$ cat config.mk
export PLATFORM = ihp-sg13g2
export DESIGN_NAME = apb_mig_bridge
export DESIGN_NICKNAME = d
export VERILOG_FILES = /design/src/rtl/apb_mig_bridge.sv
export SDC_FILE = /design/constraint.sdc
export NUM_CORES = 1
export LEC_CHECK = 0
export ABC_CLOCK_PERIOD_IN_PS = 4430
export BUFFER_PORTS_ARGS = -buffer_cell sg13g2_buf_2
export CAP_MARGIN = 20
export CELL_PAD_IN_SITES_DETAIL_PLACEMENT = 1
export CELL_PAD_IN_SITES_GLOBAL_PLACEMENT = 1
export CORE_ASPECT_RATIO = 0.9
export CORE_MARGIN = 20
export CORE_UTILIZATION = 40
export CTS_BUF_LIST = sg13g2_buf_16
export DETAILED_ROUTE_END_ITERATION = 6
export GPL_TIMING_DRIVEN = 0
export HOLD_SLACK_MARGIN = 0.08
export PLACE_DENSITY_LB_ADDON = 0.1
export REMOVE_ABC_BUFFERS = 1
export SLEW_MARGIN = 20
export SYNTH_ARGS = -nofsm -noshare
export SYNTH_HDL_FRONTEND = slang
export SYNTH_SLANG_ARGS = --single-unit
$ cat constraint.sdc
create_clock -name pclk_i -period 4.43 [get_ports pclk_i]
set_clock_uncertainty 0.15 [all_clocks]
set_input_delay 0.2215 -clock pclk_i [delete_from_list [all_inputs] [get_ports pclk_i]]
set_output_delay 0.2215 -clock pclk_i [all_outputs]
set_load 0.02 [all_outputs]
$ cat src/rtl/apb_mig_bridge.sv
// apb_mig_bridge
//   APB slave that turns single APB transfers into Xilinx MIG UI (app_*) commands.
//   One APB word is placed in its lane of one APP_DATA_W MIG beat. Writes replicate
//   pwdata into every lane and mask all bytes outside the addressed lane. Reads
//   return the addressed lane of the beat. Calibration, address range/alignment and
//   MIG response timeouts are reported through pslverr_o. Runs on the MIG ui_clk.
//
// Ports
//   pclk_i, preset_i                 clock (MIG ui_clk), async active-high reset
//   paddr_i/pwdata_i/pstrb_i         APB address, write data, write strobes
//   pwrite_i/psel_i/penable_i        APB controls
//   prdata_o/pready_o/pslverr_o      APB response (pready_o high for one cycle)
//   init_calib_complete_i            MIG calibration done
//   app_addr_o/app_cmd_o/app_en_o    MIG command channel, app_rdy_i accepts
//   app_wdf_data_o/app_wdf_mask_o    MIG write data / byte mask (1 = byte not written)
//   app_wdf_wren_o/app_wdf_end_o     MIG write-data valid (single-beat, end == wren)
//   app_wdf_rdy_i                    MIG write-data accept
//   app_rd_data_i/app_rd_data_valid_i MIG read data return, one beat per read command
module apb_mig_bridge #(
  parameter int APB_ADDR_W     = 32,
  parameter int APB_DATA_W     = 32,
  parameter int APP_ADDR_W     = 28,
  parameter int APP_DATA_W     = 128,
  parameter int TIMEOUT_CYCLES = 1023
) (
  input  logic                    pclk_i,
  input  logic                    preset_i,
  input  logic [APB_ADDR_W-1:0]   paddr_i,
  input  logic [APB_DATA_W-1:0]   pwdata_i,
  input  logic                    pwrite_i,
  input  logic                    psel_i,
  input  logic                    penable_i,
  input  logic [APB_DATA_W/8-1:0] pstrb_i,
  output logic [APB_DATA_W-1:0]   prdata_o,
  output logic                    pready_o,
  output logic                    pslverr_o,
  input  logic                    init_calib_complete_i,
  output logic [APP_ADDR_W-1:0]   app_addr_o,
  output logic [2:0]              app_cmd_o,
  output logic                    app_en_o,
  input  logic                    app_rdy_i,
  output logic [APP_DATA_W-1:0]   app_wdf_data_o,
  output logic [APP_DATA_W/8-1:0] app_wdf_mask_o,
  output logic                    app_wdf_wren_o,
  output logic                    app_wdf_end_o,
  input  logic                    app_wdf_rdy_i,
  input  logic [APP_DATA_W-1:0]   app_rd_data_i,
  input  logic                    app_rd_data_valid_i
);

  localparam int APB_BYTES = APB_DATA_W / 8;
  localparam int APP_BYTES = APP_DATA_W / 8;
  localparam int APB_LSB   = $clog2(APB_BYTES);
  localparam int LANES     = APP_DATA_W / APB_DATA_W;
  localparam int LANE_W    = (LANES > 1) ? $clog2(LANES) : 1;
  localparam int CNT_W     = $clog2(TIMEOUT_CYCLES + 1);

  localparam logic [2:0] CMD_WR   = 3'b000;
  localparam logic [2:0] CMD_RD   = 3'b001;
  localparam logic [3:0] DROP_MAX = 4'd15;

  typedef enum logic [2:0] {
    S_IDLE, S_CHECK, S_WR, S_RD_CMD, S_RD_WAIT, S_RESP
  } state_t;

  state_t                  state_q, state_d;
  logic [APB_ADDR_W-1:0]   paddr_q;
  logic [APB_DATA_W-1:0]   pwdata_q;
  logic [APB_BYTES-1:0]    pstrb_q;
  logic                    pwrite_q;
  logic [CNT_W-1:0]        cnt_q;
  logic [3:0]              drop_q;   // read beats still owed by MIG for timed-out reads
  logic                    err_q;

  logic [LANE_W-1:0]       lane;
  logic                    check_err, tmo, beat_ok, lost_read, discard;
  logic                    en_done, wren_done, resp_err, issue;
  logic [APP_BYTES-1:0]    mask_c;

  assign lane = (LANES > 1) ? LANE_W'(paddr_q >> APB_LSB) : '0;

  assign check_err = !init_calib_complete_i
                   || ((paddr_q >> APP_ADDR_W) != '0)
                   || ((paddr_q & APB_ADDR_W'(APB_BYTES - 1)) != '0)
                   || (!pwrite_q && (drop_q == DROP_MAX));

  // app_en/wren are registered, so "done" means already low or handshaking now.
  assign en_done   = !app_en_o || app_rdy_i;
  assign wren_done = !app_wdf_wren_o || app_wdf_rdy_i;
  assign tmo       = cnt_q >= CNT_W'(TIMEOUT_CYCLES - 1);
  assign beat_ok   = app_rd_data_valid_i && (drop_q == '0);
  assign discard   = app_rd_data_valid_i && (drop_q != '0);
  // A successful beat in the last allowed cycle wins over the timeout.
  assign lost_read = (state_q == S_RD_WAIT) && !beat_ok && tmo;
  assign issue     = (state_q == S_CHECK) && (state_d != S_RESP);

  always_comb begin
    // NOTE: every combinational output gets a default first so no path can infer a latch.
    state_d  = state_q;
    resp_err = 1'b0;
    unique case (state_q)
      S_IDLE:    if (psel_i && !penable_i) state_d = S_CHECK;
      S_CHECK: begin
        if (check_err) begin
          state_d  = S_RESP;
          resp_err = 1'b1;
        end else begin
          state_d = pwrite_q ? S_WR : S_RD_CMD;
        end
      end
      S_WR: begin
        if (en_done && wren_done) begin
          state_d = S_RESP;
        end else if (tmo) begin
          state_d  = S_RESP;
          resp_err = 1'b1;
        end
      end
      S_RD_CMD: begin
        if (app_rdy_i) begin
          state_d = S_RD_WAIT;
        end else if (tmo) begin
          state_d  = S_RESP;
          resp_err = 1'b1;
        end
      end
      S_RD_WAIT: begin
        if (beat_ok) begin
          state_d = S_RESP;
        end else if (tmo) begin
          state_d  = S_RESP;
          resp_err = 1'b1;
        end
      end
      S_RESP:    state_d = S_IDLE;
      default:   state_d = S_IDLE;
    endcase
  end

  always_comb begin
    mask_c = '1;
    mask_c[int'(lane)*APB_BYTES +: APB_BYTES] = ~pstrb_q;
  end

  always_ff @(posedge pclk_i or posedge preset_i) begin
    // NOTE: sequential state uses non-blocking assignments so all registers update together.
    if (preset_i) state_q <= S_IDLE;
    else          state_q <= state_d;
  end

  always_ff @(posedge pclk_i or posedge preset_i) begin
    if (preset_i) begin
      paddr_q        <= '0;
      pwdata_q       <= '0;
      pstrb_q        <= '0;
      pwrite_q       <= 1'b0;
      cnt_q          <= '0;
      drop_q         <= '0;
      err_q          <= 1'b0;
      prdata_o       <= '0;
      app_addr_o     <= '0;
      app_cmd_o      <= CMD_WR;
      app_en_o       <= 1'b0;
      app_wdf_data_o <= '0;
      app_wdf_mask_o <= '0;
      app_wdf_wren_o <= 1'b0;
    end else begin
      if (state_q == S_IDLE && state_d == S_CHECK) begin
        paddr_q  <= paddr_i;
        pwdata_q <= pwdata_i;
        pstrb_q  <= pstrb_i;
        pwrite_q <= pwrite_i;
        prdata_o <= '0;   // error and timeout completions return zero
      end

      if (issue) begin
        cnt_q          <= '0;
        app_addr_o     <= paddr_q[APP_ADDR_W-1:0] & ~APP_ADDR_W'(APP_BYTES - 1);
        app_cmd_o      <= pwrite_q ? CMD_WR : CMD_RD;
        app_wdf_data_o <= {LANES{pwdata_q}};
        app_wdf_mask_o <= mask_c;
      end else if (state_q == S_WR || state_q == S_RD_CMD || state_q == S_RD_WAIT) begin
        cnt_q <= cnt_q + 1'b1;
      end

      // Each strobe falls on its own handshake, or when the timeout abandons the transfer.
      app_en_o       <= issue ? 1'b1
                      : app_en_o && !app_rdy_i && (state_d == S_WR || state_d == S_RD_CMD);
      app_wdf_wren_o <= (issue && pwrite_q) ? 1'b1
                      : app_wdf_wren_o && !app_wdf_rdy_i && (state_d == S_WR);

      if (state_q == S_RD_WAIT && beat_ok)
        prdata_o <= app_rd_data_i[int'(lane)*APB_DATA_W +: APB_DATA_W];

      if (state_d == S_RESP) err_q <= resp_err;

      // Late beats of abandoned reads are counted and swallowed; saturation keeps
      // the count meaningful, and CHECK refuses new reads while saturated.
      unique case ({lost_read, discard})
        2'b10:   if (drop_q != DROP_MAX) drop_q <= drop_q + 1'b1;
        2'b01:   drop_q <= drop_q - 1'b1;
        default: ;
      endcase
    end
  end

  assign pready_o      = (state_q == S_RESP);
  assign pslverr_o     = (state_q == S_RESP) && err_q;
  assign app_wdf_end_o = app_wdf_wren_o;

endmodule

; ---- Word level (Yosys, flattened, before mapping)
; Cells that the tools add are included.
[totals]
output_inout_bits = 212
register_bits = 292
elab_cells = 105
in_bits = 205
[classes]
order_cmp = 1
n_reduce_logical = 41
bitwise_logic = 3
n_shift = 3
addsub = 4
n_mux = 23
eq_ne = 15
[op_table]
columns = cell, count
row1 = 128-bit by 8-bit indexed part select with 32-bit output, 1
row2 = 32-bit two-way mux, 2
row3 = 32-bit nonzero test, 2
row4 = 4-bit negator with 33-bit output, 1
row5 = 4-bit by 33-bit variable shift with 16-bit output (first input constant), 1
row6 = 4-bit by 33-bit indexed part select with 16-bit output, 1
row7 = 10-bit two-way mux, 2
row8 = 3-bit two-way mux, 6
row9 = 1-bit logical AND, 16
row10 = 16-bit inverter, 1
row11 = 16-bit OR, 1
row12 = 3-bit one-hot mux with 5 select lines, 1
row13 = 3-bit by 2-bit equality test with 1-bit output (second input constant), 4
row14 = 10-bit by 1-bit adder with 10-bit output (second input constant), 1
row15 = 10-bit >= comparator (second input constant), 1
row16 = 3-bit equality test (second input constant), 3
row17 = 1-bit two-way mux, 9
row18 = 1-bit zero test, 8
row19 = 1-bit logical OR, 8
row20 = 4-bit one-hot mux with 2 select lines, 1
row21 = 3-bit by 1-bit equality test with 1-bit output (second input constant), 2
row22 = 2-bit nonzero test, 3
row23 = 4-bit by 1-bit adder with 4-bit output (second input constant), 1
row24 = 4-bit equality test (second input constant), 1
row25 = other kinds (13), 13

; ---- Logic depth before layout (Yosys ltp)
; Gate-level depths: netlist of run 1.
[depth]
ltp_word = 10
depth_mapped = 8
ltp_nobuf = 5

; ---- Worst setup path before layout of run 1
; OpenSTA, ideal clock, no wires.
[synth_timing]
kind = reg2reg
start = register cnt_q[2]
end = register drop_q[1]
path_buffers = 2
required_time_ns = 4.148
synth_period_minus_slack_ns = 1.343
t_arrival_ns = 1.062
path_slack_ns = 3.087
setup_time_ns = 0.132
stages_incl_launch_ff = 8
cell_sequence = dfrbpq_1 buf_8 nand4_1 nor3_2 nand3_1 buf_4 mux2_2 nand4_1
[synth_via]
elab_chain_cells = 5
elab_cells_between_ends = 8
classes_between = 1 x order compare / 3 x eq/ne / 1 x mux / 3 x reduce/logical
[synth_rtl]
columns = item, line
row1 = from (decl), 71  ; logic [CNT_W-1:0] cnt_q;
row2 = from (signal assigned), 183  ; cnt_q <= cnt_q + 1'b1;
row3 = 10-bit >= comparator (*), 90  ; assign tmo = cnt_q >= CNT_W'(TIMEOUT_CYCLES - 1);
row4 = 1-bit logical AND (*), 94  ; assign lost_read = (state_q == S_RD_WAIT) && !beat_ok && tmo;
row5 = 2-bit equality test or 2-bit by 1-bit equality test with 1-bit output (tied branches), 199  ; unique case ({lost_read, discard})
row6 = 2-bit != test (no source line) or 2-bit nonzero test (tied branches), -
row7 = 2-bit AND reduction (no source line), -
row8 = to (signal assigned), 200  ; 2'b10: if (drop_q != DROP_MAX) drop_q <= drop_q + 1'b1;
row9 = to (signal assigned), 201  ; 2'b01: drop_q <= drop_q - 1'b1;
row10 = to (decl), 72  ; logic [3:0] drop_q;
; Mark *: on every way between the ends. The rest lies on a longest branch, timed or not.
; A chain may end at the register's enable or synchronous reset.

; ---- Final worst setup path of run 1
[layout_timing]
start = register state_q[0]
end = register app_wdf_wren_o, in the netlist app_wdf_end_o
[layout_via]
elab_chain_cells = 7
elab_cells_between_ends = 17
classes_between = 6 x eq/ne / 7 x mux / 4 x reduce/logical
[layout_rtl]
columns = item, line
row1 = from (decl), 66  ; state_t state_q, state_d;
row2 = from (signal assigned), 148  ; else state_q <= state_d;
row3 = 3-bit two-way mux, "114, 122, 130"
row4 = "3-bit two-way mux, on equally long branches", "128, 112, 120"
row5 = 3-bit one-hot mux with 5 select lines (*), 101  ; unique case (state_q)
row6 = named net state_d[0], 66
row7 = 3-bit != test, 95  ; assign issue = (state_q == S_CHECK) && (state_d != S_RESP);
row8 = 1-bit logical AND, 95
row9 = 1-bit logical AND, 189  ; app_wdf_wren_o <= (issue && pwrite_q) ? 1'b1
row10 = 1-bit two-way mux (*), 189
row11 = to (signal assigned), 189
row12 = to (decl), 44  ; output logic app_wdf_wren_o,
; The timed path passes the listed nets; every way through them passes the cells marked *.

==> results of run 1 <==
cells by family (layout without fill, tap and decap cells):
logic type	after synthesis	in the layout
flip-flops	194	194
multiplexers	173	173
buffers and inverters	157	633
AND/OR/NAND/NOR	147	147
AO/OA/AOI/OAI	58	58
XOR/XNOR	10	10
other	1	6
worst max-delay path, cell delays in order, from the launching register on:
cell	delay [ps]
dfrbpq_1	190
buf_1	170
inv_1	110
and4_1	100
buf_1	130
buf_1	240
buf_1	260
a21oi_1	240
buf_1	240
buf_1	220
nand3_1	120
o21ai_1	110
registers in the layout (all words and copies together), names as in the netlist:
signal / count
app_cmd_o: 1
cnt_q: 10
app_addr_o: 24
pwdata_q: 32
app_wdf_end_o: 1
state_q: 3
pwrite_q: 1
paddr_q: 32
drop_q: 4
app_wdf_data_o: 32
app_en_o: 1
app_wdf_mask_o: 16
pstrb_q: 4
err_q: 1
prdata_o: 32
what timing repair did:
action	in CTS	in global routing
hold buffers	72	0
hold endpoints to repair	73	0
setup buffers	0	0
area by class of cell:
| cell class | count | area [um2] | share of cell area, % |
|---|---|---|---|
| repair buffers | 570 | 5530 | 23.8 |
| multi-input cells | 388 | 5890 | 25.3 |
| clock buffers | 49 | 2220 | 9.55 |
| clock inverters | 2 | 10.9 | 0.0468 |
| flip-flops and latches | 194 | 9500 | 40.8 |
| tie cells | 6 | 43.5 | 0.187 |
| inverters | 12 | 65.3 | 0.281 |
cells in the final DEF, fill, tap and decap left out, drive strengths merged, types with 14 or more instances in the layout:
cell,n
a21o,34
and2,38
buf,547
dfrbpq,194
dlygate4sd3,72
inv,14
mux2,141
mux4,32
nand2,27
nor2,26
per-layer routing:
layer | vias to the layer above | share of wire, %
Metal5 | - | 0
Metal3 | 46 | 44
Metal4 | 0 | 0.86
Metal1 | 3632 | -
Metal2 | 3357 | 55
per-stage QoR:
stage / area (um2) / TNS (ps)
floorplan: 15500 / -46730
global placement: 19200 / -434350
detailed placement: 19900 / 0
CTS: 23300 / 0
global route: 23300 / 0
finish: 23300 / 0
power by group through the flow:
stage	sequential [mW]	combinational [mW]	clock, mW
2_1_floorplan	3.86	0.898	0
3_3_place_gp	3.67	1.89	0
3_5_place_dp	3.52	1.95	0
4_1_cts	3.51	2.00	2.26
5_1_grt	3.57	2.13	2.33
6_report	3.50	1.99	2.24
worst paths after layout:
| path | start | to | slack (ps) | depth (start not counted) |
|---|---|---|---|---|
| max | state_q[0] | app_wdf_end_o | 2020 | 11 |
| min reg2reg | prdata_o[29] | prdata_o[29] | 150 | 1 |
| min in group asynchronous | preset_i | app_addr_o[25] | 320 | 4 |
| max in group asynchronous | preset_i | prdata_o[12] | 3200 | 6 |
| min | init_calib_complete_i | app_cmd_o[0] | 150 | 4 |
| max reg2reg | state_q[0] | app_wdf_end_o | 2020 | 11 |
==> run summary, run 1 <==
max-cap violations - 0
IO Pins - 417
failing checks - max-fanout violations
HP Class - in2reg
fraction of the mapped netlist area in compound gates - 3.98%
CTS tree - built
final setup fails - 0
Combinational Power Share - 25.7%
Rows - 50
number of diodes - 0
DP Cell Count - 1098
kind of critical path - reg2reg
DR WL Metal3 - 20.3 mm
CP startpoint kind - register
Hold Violations, Final - 0
Worst-path clk slew - 20 ps
Via-to-Cell Ratio - 5.76
layout cell share with drive strength beyond 1 - 37.9%
CTS Buf Count - 49
vias in the first global route - 8098
max frequency - 414 MHz
die width - 255 um
Ys Warns - 1
non-filler instance count after layout - 1221
input/output buffers - 410
WL Metal2 - 25.1 mm
leading cell types by count after synthesis - dfrbpq_1 (194), mux2_1 (140), buf_1 (113)
Detail Route Antenna Nets - 0
Critical Path AT - 2420 ps
Final nets - 1426
post-layout min period - 2410 ps
Pleak - 1190 nW
sequential share of power - 45.4%
switching pwr - 1.89 mW
worst setup margin - 2020 ps
Max-slew headroom - 83.4%
gr busiest metal - Metal2
CP required - 4440 ps
initial core utilization - 41.1%
Die ar. - 59700 um2
Internal - 5.84 mW
largest family of logic cells by synthesized area - multiplexers
H-tree level count - 5
status - finished, violations left
routed len/inst - 37.5 um
Yosys reg bits - 194
Unique masters post-synth - 33
first-pass GRT wire length - 66.1 mm
fillcell total - 2415
fin crit share - 54.5%
sequential element share of the synthesized area - 56.9%
Min Hold Slack - 146 ps
Total Routing Usage GR - 9.90%
post-synthesis simple-gate area fraction - 7.79%
Place WS - 1980 ps
drt pass-1 iters - 4
die height - 234 um
pwr dens - 332 nW/um2
VDD IR max - 3170 uV
core region area - 40600 um2
total clock sinks - 194
Tap Count - 0
Area growth syn-to-layout - 39.4%
total power - 7.73 mW
GR Layer Usage Metal2 - 24.8%
crit end category - register
Util after Layout - 57.3%
Post-Synthesis Mean Instance Area - 22.6 um2
Worst-Skew Late Latency - 290 ps
most frequent cell after synthesis - dfrbpq_1
WL final - 45.8 mm
clock buffer depth - 3
GP Congestion - 0.626
# DRC - 0
cts repair resizes - 0
initial drt markers - 274
antenna violations before repair - 0
mux share of post-synthesis cell area - 22.6%
pin slew with the least headroom to its limit - 416 ps
unrepaired setup endpoints after global routing - no
Clock power frac - 29.0%
Metal3 Track Usage GR - 15.7%
Synth area leaders - dfrbpq_1 (57%), mux2_1 (15%), mux4_1 (7.3%)
GRT Metal4 Usage - 0.0658%
Yosys top cell area share - 56.9%
Synth Cell Area - 16700 um2
hpwl dp - 36.3 mm
Sw Ratio - 24.4%
Pins Over Slew Limit - 0
Main synth FF type - dfrbpq_1
max-fanout violation count - 1
pin count of the biggest net entering global routing - 17
via count - 7035
XOR/XNOR Fraction of Synth Area - 0.870%
biggest fanout along the worst timing path - 8
wire length on Metal4 - 394 um
Root Buffer - buf_16
cell taking the most area after synthesis - dfrbpq_1
Cells after Synth - 740
global route total overflow - 0
(Power assumes the default switching activity.)
==> inputs of run 2 (changes only) <==
- ABC_CLOCK_PERIOD_IN_PS: 4430 -> 2400
- clock period: 4.43 -> 2.4 ns (I/O delays scaled with it)
==> run 2 against run 1 <==
The run still ends with max-fanout violations unresolved. Core utilization grew 0.85 points. Highest routed layer unchanged. Combinational power grew 89%. Setup slack lost 1900 ps. Clock-buffer cell count is the same. Power grew 86%. Register-to-register slack lost 1900 ps. Non-clock buffer count grew 22. Critical endpoint is now prdata_o[26].
==> run summary, run 2 (synthesis gave the netlist of run 1 again) <==
status - finished, violations left
failing checks - max-fanout violations
IO Pins - 417 (unchanged)
Detail Route Antenna Nets - 0 (unchanged)
CTS Buf Count - 49 (unchanged)
Worst-path clk slew - 20 ps (about the same)
via count - 7151 (+1.6%)
Pins Over Slew Limit - 0 (unchanged)
unrepaired setup endpoints after global routing - no
Hold Violations, Final - 0 (unchanged)
Die ar. - 59700 um2 (unchanged)
WL final - 46.1 mm (+0.78%)
layout cell share with drive strength beyond 1 - 37.7% (-0.27 points)
commonest non-fill, non-tap cells in the layout - buf_2 (414), dfrbpq_1 (194), mux2_1 (140)
die width - 255 um (unchanged)
max-fanout violation count - 1 (unchanged)
reg2reg setup slack - 150 ps (-1870 ps)
Critical Path AT - 2270 ps (-150 ps)
kind of critical path - reg2reg
number of diodes - 0 (unchanged)
max-cap violations - 0 (unchanged)
biggest fanout along the worst timing path - 8 (unchanged)
# DRC - 0 (unchanged)
pwr dens - 608 nW/um2 (+83%)
Max-slew headroom - 83.7% (+0.25 points)
global route total overflow - 0 (unchanged)
Total Routing Usage GR - 9.94% (+0.048 points)
Via-to-Cell Ratio - 5.75 (-0.15%)
post-layout min period - 2250 ps (-162 ps)
first-pass GRT wire length - 66.5 mm (+0.59%)
final setup fails - 0 (unchanged)
commonest non-fill, non-tap cell in the layout - buf_2
CP required - 2420 ps (-2020 ps)
fin crit share - 93.9% (+39 points)
CTS tree - built
max frequency - 444 MHz (+7.2%)
vias in the first global route - 8156 (+0.72%)
drt pass-1 iters - 4 (unchanged)
initial drt markers - 279 (+1.8%)
Worst-Skew Late Latency - 290 ps (about the same)
initial core utilization - 41.1% (unchanged)
Area growth syn-to-layout - 41.5%
hpwl dp - 36.3 mm (unchanged)
crit end category - register
Final nets - 1448 (+1.5%)
die height - 234 um (unchanged)
H-tree level count - 5 (unchanged)
Pleak - 1180 nW (-1.3%)
VDD IR max - 5850 uV (+84%)
Tap Count - 0 (unchanged)
Util after Layout - 58.1% (+0.85 points)
antenna violations before repair - 0 (unchanged)
clock buffer depth - 3 (unchanged)
input/output buffers - 410 (unchanged)
routed len/inst - 37.1 um (-1.0%)
pin slew with the least headroom to its limit - 409 ps (-6.17 ps)
HP Class - in2reg
core region area - 40600 um2 (unchanged)
CP startpoint kind - register
Root Buffer - buf_16
Min Hold Slack - 91.5 ps (-55.0 ps)
total clock sinks - 194 (unchanged)
Rows - 50 (unchanged)
GP Congestion - 0.626 (unchanged)
pin count of the biggest net entering global routing - 17 (unchanged)
## run 2: cell types whose count changed in the layout (fill, tap and decap cells not counted), sizes merged
| cell | previous run | this run |
|---|---|---|
| buf | 547 | 550 |
| dlygate4sd3 | 72 | 91 |
## run 2: final timing paths
check	from	to	depth (start not counted)
max in group asynchronous	preset_i	prdata_o[12]	6
hold reg to reg	prdata_o[24]	prdata_o[24]	1
hold / removal	app_rd_data_i[56]	prdata_o[24]	4
setup reg to reg	paddr_q[3]	prdata_o[26]	7
setup / recovery	paddr_q[3]	prdata_o[26]	7
min in group asynchronous	preset_i	app_addr_o[25]	4
## run 2: where the power goes
part	total, mW	switching, mW	internal, mW
clock	4.13	1.17	2.96
combinational	3.76	1.81	1.95
sequential	6.47	0.524	5.95
## run 2: worst max-delay path, stage by stage, from the launching register on
cell,delay (ps)
dfrbpq_1,160
buf_1,180
buf_1,380
buf_1,340
buf_1,380
mux4_1,340
and2_1,90
a21o_1,100
## run 2: metrics by stage
step	power, mW	instance area, um2	setup TNS (ps)	setup WS (ps)	std cells
after global placement	10.3	19200	-1072150	-5280	1010
final	14.4	23600	0	147	1243
after global routing	14.9	23600	0	11.0	1243
after CTS	14.4	23500	0	35.2	1235
after floorplan	8.79	15500	-499460	-2600	600
after detailed placement	10.1	19900	-69.3	-51.6	1098
## run 2: final cells by class
type | instances | area [um2]
tie cells | 6 | 43.5
clock buffers | 49 | 2220
flip-flops and latches | 194 | 9500
fillers | 2395 | 17000
clock inverters | 2 | 10.9
inverters | 12 | 65.3
repair buffers | 592 | 5880
multi-input cells | 388 | 5890
## run 2: routing by layer
layer	wire [um]	share of wire (%)	track usage (%)	vias to the layer above
Metal1	-	-	-	3677
Metal4	251	0.54	0.0658	0
Metal3	20500	44	15.7	34
Metal2	25400	55	25.0	3440
Metal5	0	0	0	-
## run 2: repair_timing
action / in CTS / in global routing
gates resized for setup: 1 / 3
endpoints found under the hold margin: 82 / 3
endpoints found under the setup margin: 2 / 26
pin swaps: 0 / 1
hold buffers: 86 / 5
setup buffers: 0 / 3
